[src/rtl/calculator_pkg.sv]
// calculator_pkg: shared widths and FSM state encoding for the calculator datapath.
//    DATA_W        operand/result width
//    MEM_WORD_SIZE SRAM word width (two operands, or two packed results)
//    ADDR_W        SRAM address width
//    state_t       sequencing states of calc_controller
package calculator_pkg;
   localparam int DATA_W        = 32;
   localparam int MEM_WORD_SIZE = 64;
   localparam int ADDR_W        = 10;
   typedef enum logic [2:0] {S_IDLE, S_READ, S_WAIT, S_ADD, S_FLUSH, S_WRITE, S_END} state_t;
endpackage

[src/rtl/calc_controller.sv]
// calc_controller: walks operand words in SRAM, feeds the adder, packs two sums per result word and writes it back.
//    clk_i, rst_ni                      clock, asynchronous active-low reset
//    start_i                            begin a run (only honoured in S_IDLE)
//    rd_start_i/rd_end_i                inclusive operand word range, sampled on start
//    wr_start_i/wr_end_i                inclusive result word range, sampled on start
//    mem_rdata_i                        SRAM read data, one cycle after mem_re_o
//    mem_addr_o/mem_re_o/mem_we_o       SRAM port; write data comes from the result buffer
//    op_a_o/op_b_o                      registered adder operands
//    loc_sel_o                          result buffer half select (0 = low, 1 = high)
//    busy_o/done_o                      run in progress / one-cycle end-of-run pulse
module calc_controller
   import calculator_pkg::*;
(
   input  logic                     clk_i,
   input  logic                     rst_ni,
   input  logic                     start_i,
   input  logic [ADDR_W-1:0]        rd_start_i,
   input  logic [ADDR_W-1:0]        rd_end_i,
   input  logic [ADDR_W-1:0]        wr_start_i,
   input  logic [ADDR_W-1:0]        wr_end_i,
   input  logic [MEM_WORD_SIZE-1:0] mem_rdata_i,
   output logic [ADDR_W-1:0]        mem_addr_o,
   output logic                     mem_re_o,
   output logic                     mem_we_o,
   output logic [DATA_W-1:0]        op_a_o,
   output logic [DATA_W-1:0]        op_b_o,
   output logic                     loc_sel_o,
   output logic                     busy_o,
   output logic                     done_o
);
   state_t state_q, state_d;
   logic [ADDR_W-1:0] rd_ptr_q, rd_end_q, wr_ptr_q, wr_end_q;
   logic [DATA_W-1:0] op_a_q, op_b_q;
   logic half_q, last_q, loc_q;
   // last_q marks that the most recently read word was the final one; a flag rather
   // than a pointer compare so a range ending at the top address cannot wrap around.
   always_ff @(posedge clk_i or negedge rst_ni) begin
      if (!rst_ni) begin
         state_q  <= S_IDLE;
         rd_ptr_q <= '0;
         rd_end_q <= '0;
         wr_ptr_q <= '0;
         wr_end_q <= '0;
         op_a_q   <= '0;
         op_b_q   <= '0;
         half_q   <= 1'b0;
         last_q   <= 1'b0;
         loc_q    <= 1'b0;
      end else begin
         state_q <= state_d;
         case (state_q)
            S_IDLE: if (start_i) begin
               rd_ptr_q <= rd_start_i;
               rd_end_q <= rd_end_i;
               wr_ptr_q <= wr_start_i;
               wr_end_q <= wr_end_i;
               half_q   <= 1'b0;
               last_q   <= 1'b0;
            end
            S_WAIT: begin
               op_a_q   <= mem_rdata_i[MEM_WORD_SIZE-1:DATA_W];
               op_b_q   <= mem_rdata_i[DATA_W-1:0];
               rd_ptr_q <= rd_ptr_q + 1'b1;
               last_q   <= (rd_ptr_q == rd_end_q);
            end
            S_ADD: begin
               half_q <= ~half_q;
               loc_q  <= half_q;
               // Operands must already be zero during S_FLUSH so the upper half captures 0.
               if (state_d == S_FLUSH) begin
                  op_a_q <= '0;
                  op_b_q <= '0;
               end
            end
            S_FLUSH: loc_q <= 1'b1;
            S_WRITE: wr_ptr_q <= wr_ptr_q + 1'b1;
            default: ;
         endcase
      end
   end
   always_comb begin
      state_d = state_q;
      case (state_q)
         S_IDLE:  state_d = !start_i ? S_IDLE :
                            (rd_end_i < rd_start_i || wr_end_i < wr_start_i) ? S_END : S_READ;
         S_READ:  state_d = S_WAIT;
         S_WAIT:  state_d = S_ADD;
         S_ADD:   state_d = half_q ? S_WRITE : last_q ? S_FLUSH : S_READ;
         S_FLUSH: state_d = S_WRITE;
         S_WRITE: state_d = (!last_q && wr_ptr_q < wr_end_q) ? S_READ : S_END;
         default: state_d = S_IDLE;
      endcase
   end
   always_comb begin
      mem_re_o   = (state_q == S_READ);
      mem_we_o   = (state_q == S_WRITE);
      mem_addr_o = (state_q == S_READ) ? rd_ptr_q : (state_q == S_WRITE) ? wr_ptr_q : '0;
      loc_sel_o  = (state_q == S_ADD) ? half_q : (state_q == S_FLUSH) ? 1'b1 : loc_q;
      op_a_o     = op_a_q;
      op_b_o     = op_b_q;
      busy_o     = (state_q != S_IDLE);
      done_o     = (state_q == S_END);
   end
endmodule

[config.mk]
export PLATFORM = asap7
export DESIGN_NAME = calc_controller
export DESIGN_NICKNAME = d
export VERILOG_FILES = /design/src/rtl/calculator_pkg.sv /design/src/rtl/calc_controller.sv
export SDC_FILE = /design/constraint.sdc
export NUM_CORES = 1
export LEC_CHECK = 0
export BUFFER_PORTS_ARGS = -buffer_cell BUFx3_ASAP7_75t_R
export CAP_MARGIN = 40
export CORE_MARGIN = 2
export CORE_UTILIZATION = 58
export CORNER = WC
export DETAILED_ROUTE_END_ITERATION = 7
export GPL_TIMING_DRIVEN = 0
export PLACE_DENSITY = 0.94
export SKIP_CTS_REPAIR_TIMING = 1
export SLEW_MARGIN = 20
export SYNTH_ARGS = -nofsm -noshare
export SYNTH_HDL_FRONTEND = slang
export SYNTH_SLANG_ARGS = --single-unit
[constraint.sdc]
# times in ps, capacitances in fF
create_clock -name clk_i -period 842 [get_ports clk_i]
set_clock_uncertainty 15 [all_clocks]
set_input_delay 252.6 -clock clk_i [delete_from_list [all_inputs] [get_ports clk_i]]
set_output_delay 252.6 -clock clk_i [all_outputs]
set_load 2 [all_outputs]
[Word-level counts from Yosys, hierarchy flattened]
Index checks and enable logic that the tools add are counted.
Word-level totals
  flip-flop bits (word level): 110
  bits in latches: 0
  RAM bits: 0
  bits in read-only memories: 0
  output and inout bits: 79
  memories: 0
Operators by class
  add/sub/neg operators: 2
  $mul: 0
  divide/modulo/power cells: 0
  magnitude comparators: 3
  equal/unequal tests: 10
  shift-type cells: 0
  multiplexer cells: 21
  bitwise gates (word level): 1
  reduce and logical (&&, ||, !) cells: 15
Operators with widths (count)
  $pmux 32 s2: 2
  $mux 10: 4
  $pmux 10 s2: 2
  $mux 32: 1
  $lt 10x10->1: 3
  $add 10x1->10 const B: 2
  $pmux 3 s6: 1
  $mux 3: 5
  $eq 3x3->1 const B: 4
  $eq 10x10->1: 1
  $reduce_and 2->1: 5
  $reduce_bool 2->1: 5
  $eq 3x2->1 const B: 2
  $pmux 1 s2: 3
  $ne 2x2->1 const B: 2
  $eq 3x1->1 const B: 1
  $logic_not 3->1: 1
  $mux 1: 3
  $reduce_bool 3->1: 1
  $logic_and 1x1->1: 1
  $logic_not 1->1: 1
  $logic_or 1x1->1: 1
  $not 1->1: 1

[Longest topological paths before layout]
Gate-level depths: netlist (run 1).
  word-level depth: 8
  gate-level depth with buffers: 8
  depth with buffers taken out: 7

[Least setup slack after synthesis (run 1)]
No wires, ideal clock.
  path kind: register to output
  from: register state_q[1]
  to: output mem_addr_o[1]
  arrival: 380.3 ps
  path slack: 194.1 ps
  stages on the path, launching flop included: 7
  path buffers: 2
  path through: DFFASRHQNx1 INVx1 OR3x1 BUFx2 INVx1 BUFx2 AO22x1
Between the ends
  cells in the longest elaborated chain, start to end: 3
Ends and longest elaborated chain
  start, declared: line calc_controller.sv:31  | state_t state_q, state_d;
  start signal, assigned: line calc_controller.sv:50  | state_q <= state_d;
  $eq 3x3->1
  named net mem_we_o: line calc_controller.sv:24  | output logic mem_we_o,
  $mux 10 (2 in series): line calc_controller.sv:97  | mem_addr_o = (state_q == S_READ) ? rd_ptr_q : (state_q == S_WRITE) ? wr_ptr_q : '0;
  end, declared: line calc_controller.sv:22  | output logic [ADDR_W-1:0] mem_addr_o,
The timed path passes the listed nets, and every way through them passes these cells.

[Final worst setup path (run 1)]
  from: register state_q[0]
  to: output mem_addr_o[5]
Between the ends
  cells in the longest elaborated chain, start to end: 3
Ends and longest elaborated chain (line)
  $eq 3x3->1: calc_controller.sv:97
  $mux 10: calc_controller.sv:97
  $mux 10 *: calc_controller.sv:97
Every way passes the cells marked *; elsewhere a longest branch is shown, timed or not.

==> flow_summary.toml, run 1 <==
[cts]
cts_tree = "built"
cts_buffers = 9
htreeDepth = 3
cts.sinks = 110
clkSlewWorstSetupHoldPaths_ps = 45
root_buffer = "BUFx4"
clock_latency_ps = 98
cts_buffer_depth = 2

[routing]
wirelength_um = 2260
via_per_inst = 7.08
via_count = 7227
ant_nets = 0
drc = 0
wl_per_cell_um = 2.21
drtIter0Drc = 328
drt_first_pass_iters = 4

[critical_path]
cp_top_family = "buffers and inverters"
crit_top_cell = "BUFx2"
cp.required_ps = 574
rrSetupSlack_ps = 307
max_stage_delay_ps = 126
critical_path_class = "register to primary output"
crit_start = "state_q[0]$_DFF_PN0_"
rr_startpoint = "rd_ptr_q[2]$_DFFE_PN0P_"
crit_buf_inv = 4
r2r_end = "rd_ptr_q[9]$_DFFE_PN0P_"
worstRegToRegCells = 7
crit_slowest_cell = "DFFASRHQNx1"
start_kind = "register"
crit_fanout = 10
worstSetupEndpointType = "primary output"
critPathArrivalTime_ps = 522
crit_chain = "BUFx2, OR3x1, BUFx2, INVx1, AO22x1, BUFx3"

[timing]
slew_violations = 0
worst_slack_ps = 52.1
relSlewSlack = 0.649
finalSetupTns_ps = 0
fin_crit_sh = 0.938
worst_slew_pin_slew_ps = 112
max_freq_mhz = 1270
finalHoldViolations = 0
setup_viol = 0
rsz0062_at_grt = "no"
period_needed_ps = 790

[synthesis]
yosys_warnings = 1
synth_top_area_frac = 0.480
ys_ff_latch = 110
synthArstFlopShare = 1.00
synth.distinct_cells = 40
yosysSeqAreaShare = 0.480
synth_area_leader_cell = "DFFASRHQNx1"
synth_area_per_cell_sq_um = 0.140
yosysMostFrequentCell = "INVx1"
synth_common_cells = "INVx1 (119), DFFASRHQNx1 (110), BUFx2 (100), AO32x1 (72), AO21x1 (48)"
netlist_instances = 622
mappedNetlistArea_sq_um = 86.9
ys.flop_type = "DFFASRHQNx1"
ys_top_cells_by_area = "DFFASRHQNx1 (48%), AO32x1 (9.7%), BUFx2 (8.4%)"

[outcome]
status = "completed"

[global_routing]
grt_overflow = 0
use_m2 = 0.230
grt_use_total = 0.101
grt_pass1_wl_um = 3400
use_m3 = 0.190
grt_max_degree = 47
gr-usage-m4 = 0.0379
busiest_layer = "M2"
grt_pass1_vias = 6434

[floorplanning]
core-area_sq_um = 144
rows = 44
start_util = 0.602
die_area_sq_um = 264
die_w_um = 16.2
die_h_um = 16.2
pin_count = 186

[placed_design]
dpl.cell_count = 1006
gp_congestion = 0.591
dp_hpwl_um = 1810
dp_slack_ps = 132
portBuffers = 185

[run]
max_cap_violations = 0

[worst_hold_path]
hp-start = "half_q$_DFFE_PN0P_"
min-delay-path-class = "register to register"
hold_depth = 1
min_to = "half_q$_DFFE_PN0P_"

[pwr]
p_leak_nw = 1110
ir_drop_uv = 1780
power_density_mw_per_mm2 = 6400

[final_layout]
drive_gt1_frac = 0.385
area.growth.synth_to_final_pct = 29.9
fin_nets = 1037
stdcell_count = 1021
antennaDiodeCount = 0
## layout by cell type, fill, tap and decap left out, types with 2 or more instances in the layout
cell type,count
BUFx3,184
INVx1,119
BUFx10,2
AO21x1,48
BUFx2,102
AO22x1,8
XNOR2x2,11
OA211x2,10
XOR2x2,3
BUFx6f,3
AOI22x1,6
MAJx2,5
OAI21x1,4
OR2x2,2
AND4x1,3
OA21x2,8
AO32x1,72
OA222x2,2
AO222x2,2
OR4x1,4
DFFASRHQNx1,110
AOI21x1,3
AND2x2,3
AO221x1,5
NAND2x1,15
TIEHIx1,110
OR3x1,16
BUFx8,2
BUFx4,10
NOR2x1,23
AOI221x1,2
OAI22x1,11
AND3x1,12
## through the flow
stage	total power, mW	util	hold WS, ps	area, sq um
2_1_floorplan	0.544	-	72.8	91.7
4_1_cts	0.722	0.782	79.4	113
3_5_place_dp	0.661	0.771	78.9	111
5_1_grt	0.748	0.782	82.4	113
3_3_place_gp	0.653	0.765	77.5	110
6_report	0.722	0.782	79.7	113
## logic make-up after synthesis
| kind of cell | synth area share |
|---|---|
| buffers and inverters | 0.152 |
| adders and majority gates | 0.00755 |
| other | 0.000503 |
| AOI/OAI and AO/OA | 0.249 |
| DFF | 0.480 |
| xor gates and xnor gates | 0.0258 |
| and+or+nand+nor | 0.0854 |
## report_power, final
part	switching (mW)	total, mW	internal [mW]
Sequential	0.0340	0.237	0.203
Combinational	0.198	0.422	0.224
Clock	0.0376	0.0626	0.0250
## sequential cells by signal, summed over array words and instances, names as in the netlist
name      cells
wr_ptr_q     10
op_a_o       32
loc_q         1
rd_ptr_q     10
rd_end_q     10
state_q       3
wr_end_q     10
op_b_o       32
last_q        1
half_q        1
## worst max-delay path by stage
stage / end / slack (ps) / depth (start not counted)
after floorplan: mem_addr_o[1] / 194 / 6
after global placement: mem_addr_o[5] / 132 / 7
after detailed placement: mem_addr_o[5] / 132 / 7
after CTS: mem_addr_o[5] / 14 / 7
after global routing: mem_addr_o[5] / 32 / 7
final: mem_addr_o[5] / 52 / 6
## metal layers
metal	wire length [um]	part of all wire
M5	114	0.050
M3	1030	0.46
M6	0	0
M2	755	0.33
M7	0	0
M4	362	0.16
## area by class of cell
| cell class | instances | area (sq um) |
|---|---|---|
| sequential | 110 | 41.7 |
| multi-input combinational | 287 | 32.0 |
| fill | 701 | 31.4 |
| timing repair buffer | 188 | 17.1 |
| buffer | 105 | 8.03 |
| inverter | 119 | 5.21 |
| tie | 110 | 4.81 |
| tap | 88 | 2.57 |
| clock buffer | 12 | 1.40 |
| clock inverter | 2 | 0.190 |
No activity file was read; power rests on OpenSTA's default activity.
==> inputs of run 2 (changes only) <==
--- a/config.mk
+++ b/config.mk
@@ -8,13 +8,13 @@
 export BUFFER_PORTS_ARGS = -buffer_cell BUFx3_ASAP7_75t_R
 export CAP_MARGIN = 40
 export CORE_MARGIN = 2
-export CORE_UTILIZATION = 58
+export CORE_UTILIZATION = 59
 export CORNER = WC
+export CTS_BUF_LIST = BUFx2_ASAP7_75t_R BUFx4_ASAP7_75t_R BUFx8_ASAP7_75t_R
 export DETAILED_ROUTE_END_ITERATION = 7
 export GPL_TIMING_DRIVEN = 0
-export PLACE_DENSITY = 0.94
+export PLACE_DENSITY = 0.95
 export SKIP_CTS_REPAIR_TIMING = 1
-export SLEW_MARGIN = 20
 export SYNTH_ARGS = -nofsm -noshare
 export SYNTH_HDL_FRONTEND = slang
 export SYNTH_SLANG_ARGS = --single-unit
==> run 2 against run 1 <==
  * Sequential power hardly changed
  * Global-route usage is 0.17 points higher
  * Non-clock buffer count is 1 higher
  * Combinational power hardly changed
  * Cell count is 0.29% higher
  * Worst setup slack worse by 4.8 ps
  * Via count is 0.22% higher
  * Worst hold slack worse by 1.6 ps
  * Sequential share of layout area hardly changed
  * Utilization is 0.72 points higher
  * Register-to-register slack worse by 3 ps
  * Total power hardly changed
  * Critical path type unchanged
==> flow_summary.toml, run 2 (synthesis gave the netlist of run 1 again) <==
[routing]
drt_first_pass_iters = 4
drc = 0
via_per_inst = 7.07
drtIter0Drc = 181
wirelength_um = 2270
ant_nets = 0
wl_per_cell_um = 2.22
via_count = 7243

[timing]
rsz0062_at_grt = "no"
worst_slack_ps = 47.2
setup_viol = 0
relSlewSlack = 0.643
max_freq_mhz = 1260
finalSetupTns_ps = 0
fin_crit_sh = 0.944
finalHoldViolations = 0
period_needed_ps = 795
worst_slew_pin_slew_ps = 114
slew_violations = 0
hold_slack_ps = 78.1

[cts]
cts_buffers = 9
cts.sinks = 110
cts_buffer_depth = 2
cts_tree = "built"
htreeDepth = 3
clock_latency_ps = 100
clkSlewWorstSetupHoldPaths_ps = 47
root_buffer = "BUFx4"

[placed_design]
dpl.cell_count = 1006
dp_hpwl_um = 1800
dp_slack_ps = 134
portBuffers = 185
gp_congestion = 0.593

[critical_path]
cp.required_ps = 574
worstSetupEndpointType = "primary output"
worstRegToRegCells = 7
crit_slowest_cell = "DFFASRHQNx1"
cp_top_family = "buffers and inverters"
crit_cells = 7
critPathArrivalTime_ps = 527
crit_buf_inv = 5
start_kind = "register"
max_stage_delay_ps = 105
critical_path_class = "register to primary output"
crit_fanout = 10
rr_startpoint = "rd_ptr_q[2]$_DFFE_PN0P_"
rrSetupSlack_ps = 305
crit_chain = "INVx1, OR3x1, BUFx2, INVx1, BUFx2, AO22x1, BUFx3"
r2r_end = "rd_ptr_q[9]$_DFFE_PN0P_"

[pwr]
ir_drop_uv = 2010
switching_share = 0.377
clock_power_share = 0.084
power_density_mw_per_mm2 = 6390
p_int_mw = 0.449
combPwrFrac = 0.587
p_leak_nw = 1110
seqPwrFrac = 0.329
power_switching_mw = 0.272

[global_routing]
grt_max_degree = 48
grt_pass1_wl_um = 3440
grt_overflow = 0
grt_use_total = 0.103
grt_pass1_vias = 6480

[run]
max_cap_violations = 0

[final_layout]
drive_gt1_frac = 0.387
antennaDiodeCount = 0
final_common_cell = "BUFx3"
final_cell_mix = "BUFx3 (184), INVx1 (119), DFFASRHQNx1 (110), TIEHIx1 (110), BUFx2 (103)"
stdcell_count = 1024
fin_nets = 1038
regArea_sq_um = 41.7
area.growth.synth_to_final_pct = 29.9
fillCellCount = 656
final_core_util = 0.790
multi_input_area_sq_um = 32.0

[floorplanning]
die_area_sq_um = 260
die_h_um = 16.1
core-area_sq_um = 143
rows = 44
pin_count = 186
start_util = 0.608
die_w_um = 16.1

[outcome]
status = "completed"

[worst_hold_path]
hp-start = "half_q$_DFFE_PN0P_"
min-delay-path-class = "register to register"
hold_depth = 1
min_to = "half_q$_DFFE_PN0P_"
==> run 2: changes by cell type in the layout (fill, tap and decap cells not counted) <==
cell / before / now
BUFx10: 2 / 0
INVx2: 0 / 2
BUFx8: 2 / 3
BUFx6f: 3 / 2
BUFx2: 102 / 103
INVx5: 0 / 1
BUFx5: 0 / 1
==> run 2: power groups by stage <==
stage	Sequential (mW)	Combinational, mW	Clock, mW
CTS	0.238	0.421	0.0611
global placement	0.241	0.412	0
floorplan	0.236	0.308	0
detailed placement	0.242	0.419	0
finish	0.237	0.424	0.0608
global route	0.240	0.443	0.0643
==> run 2: cell type report <==
cell class | count | area share
sequential | 110 | 0.369
multi-input combinational | 287 | 0.283
timing repair buffer | 189 | 0.152
buffer | 105 | 0.0711
inverter | 119 | 0.0461
tie | 110 | 0.0426
tap | 88 | 0.0227
clock buffer | 11 | 0.0103
clock inverter | 5 | 0.00361
==> run 2: worst max-delay path by stage <==
| stage | start | endpoint |
|---|---|---|
| detailed placement | state_q[1]$_DFF_PN0_ | mem_addr_o[5] |
| CTS | state_q[1]$_DFF_PN0_ | mem_addr_o[5] |
| global placement | state_q[1]$_DFF_PN0_ | mem_addr_o[5] |
| finish | state_q[1]$_DFF_PN0_ | mem_addr_o[5] |
| floorplan | state_q[1]$_DFF_PN0_ | mem_addr_o[1] |
| global route | state_q[1]$_DFF_PN0_ | mem_addr_o[5] |
==> run 2: metrics by stage <==
| step | cell area (sq um) | power (mW) |
|---|---|---|
| 2_1_floorplan | 91.7 | 0.544 |
| 5_1_grt | 113 | 0.747 |
| 3_5_place_dp | 111 | 0.660 |
| 3_3_place_gp | 110 | 0.652 |
| 4_1_cts | 113 | 0.720 |
| 6_report | 113 | 0.722 |
==> run 2: worst reg2reg max path, delay by kind of cell, from the launching register on <==
| kind | cells | stage delay, ps |
|---|---|---|
| DFF | 1 | 136 |
| AOI/OAI and AO/OA | 3 | 127 |
| and+or+nand+nor | 4 | 256 |
==> run 2: metal layers <==
layer	track usage	vias up	wire [um]
M2	0.223	3800	727
M5	0.0416	0	130
M4	0.0435	100	376
M3	0.197	743	1040
M1	-	2600	-
M7	0	-	0
M6	0	0	0
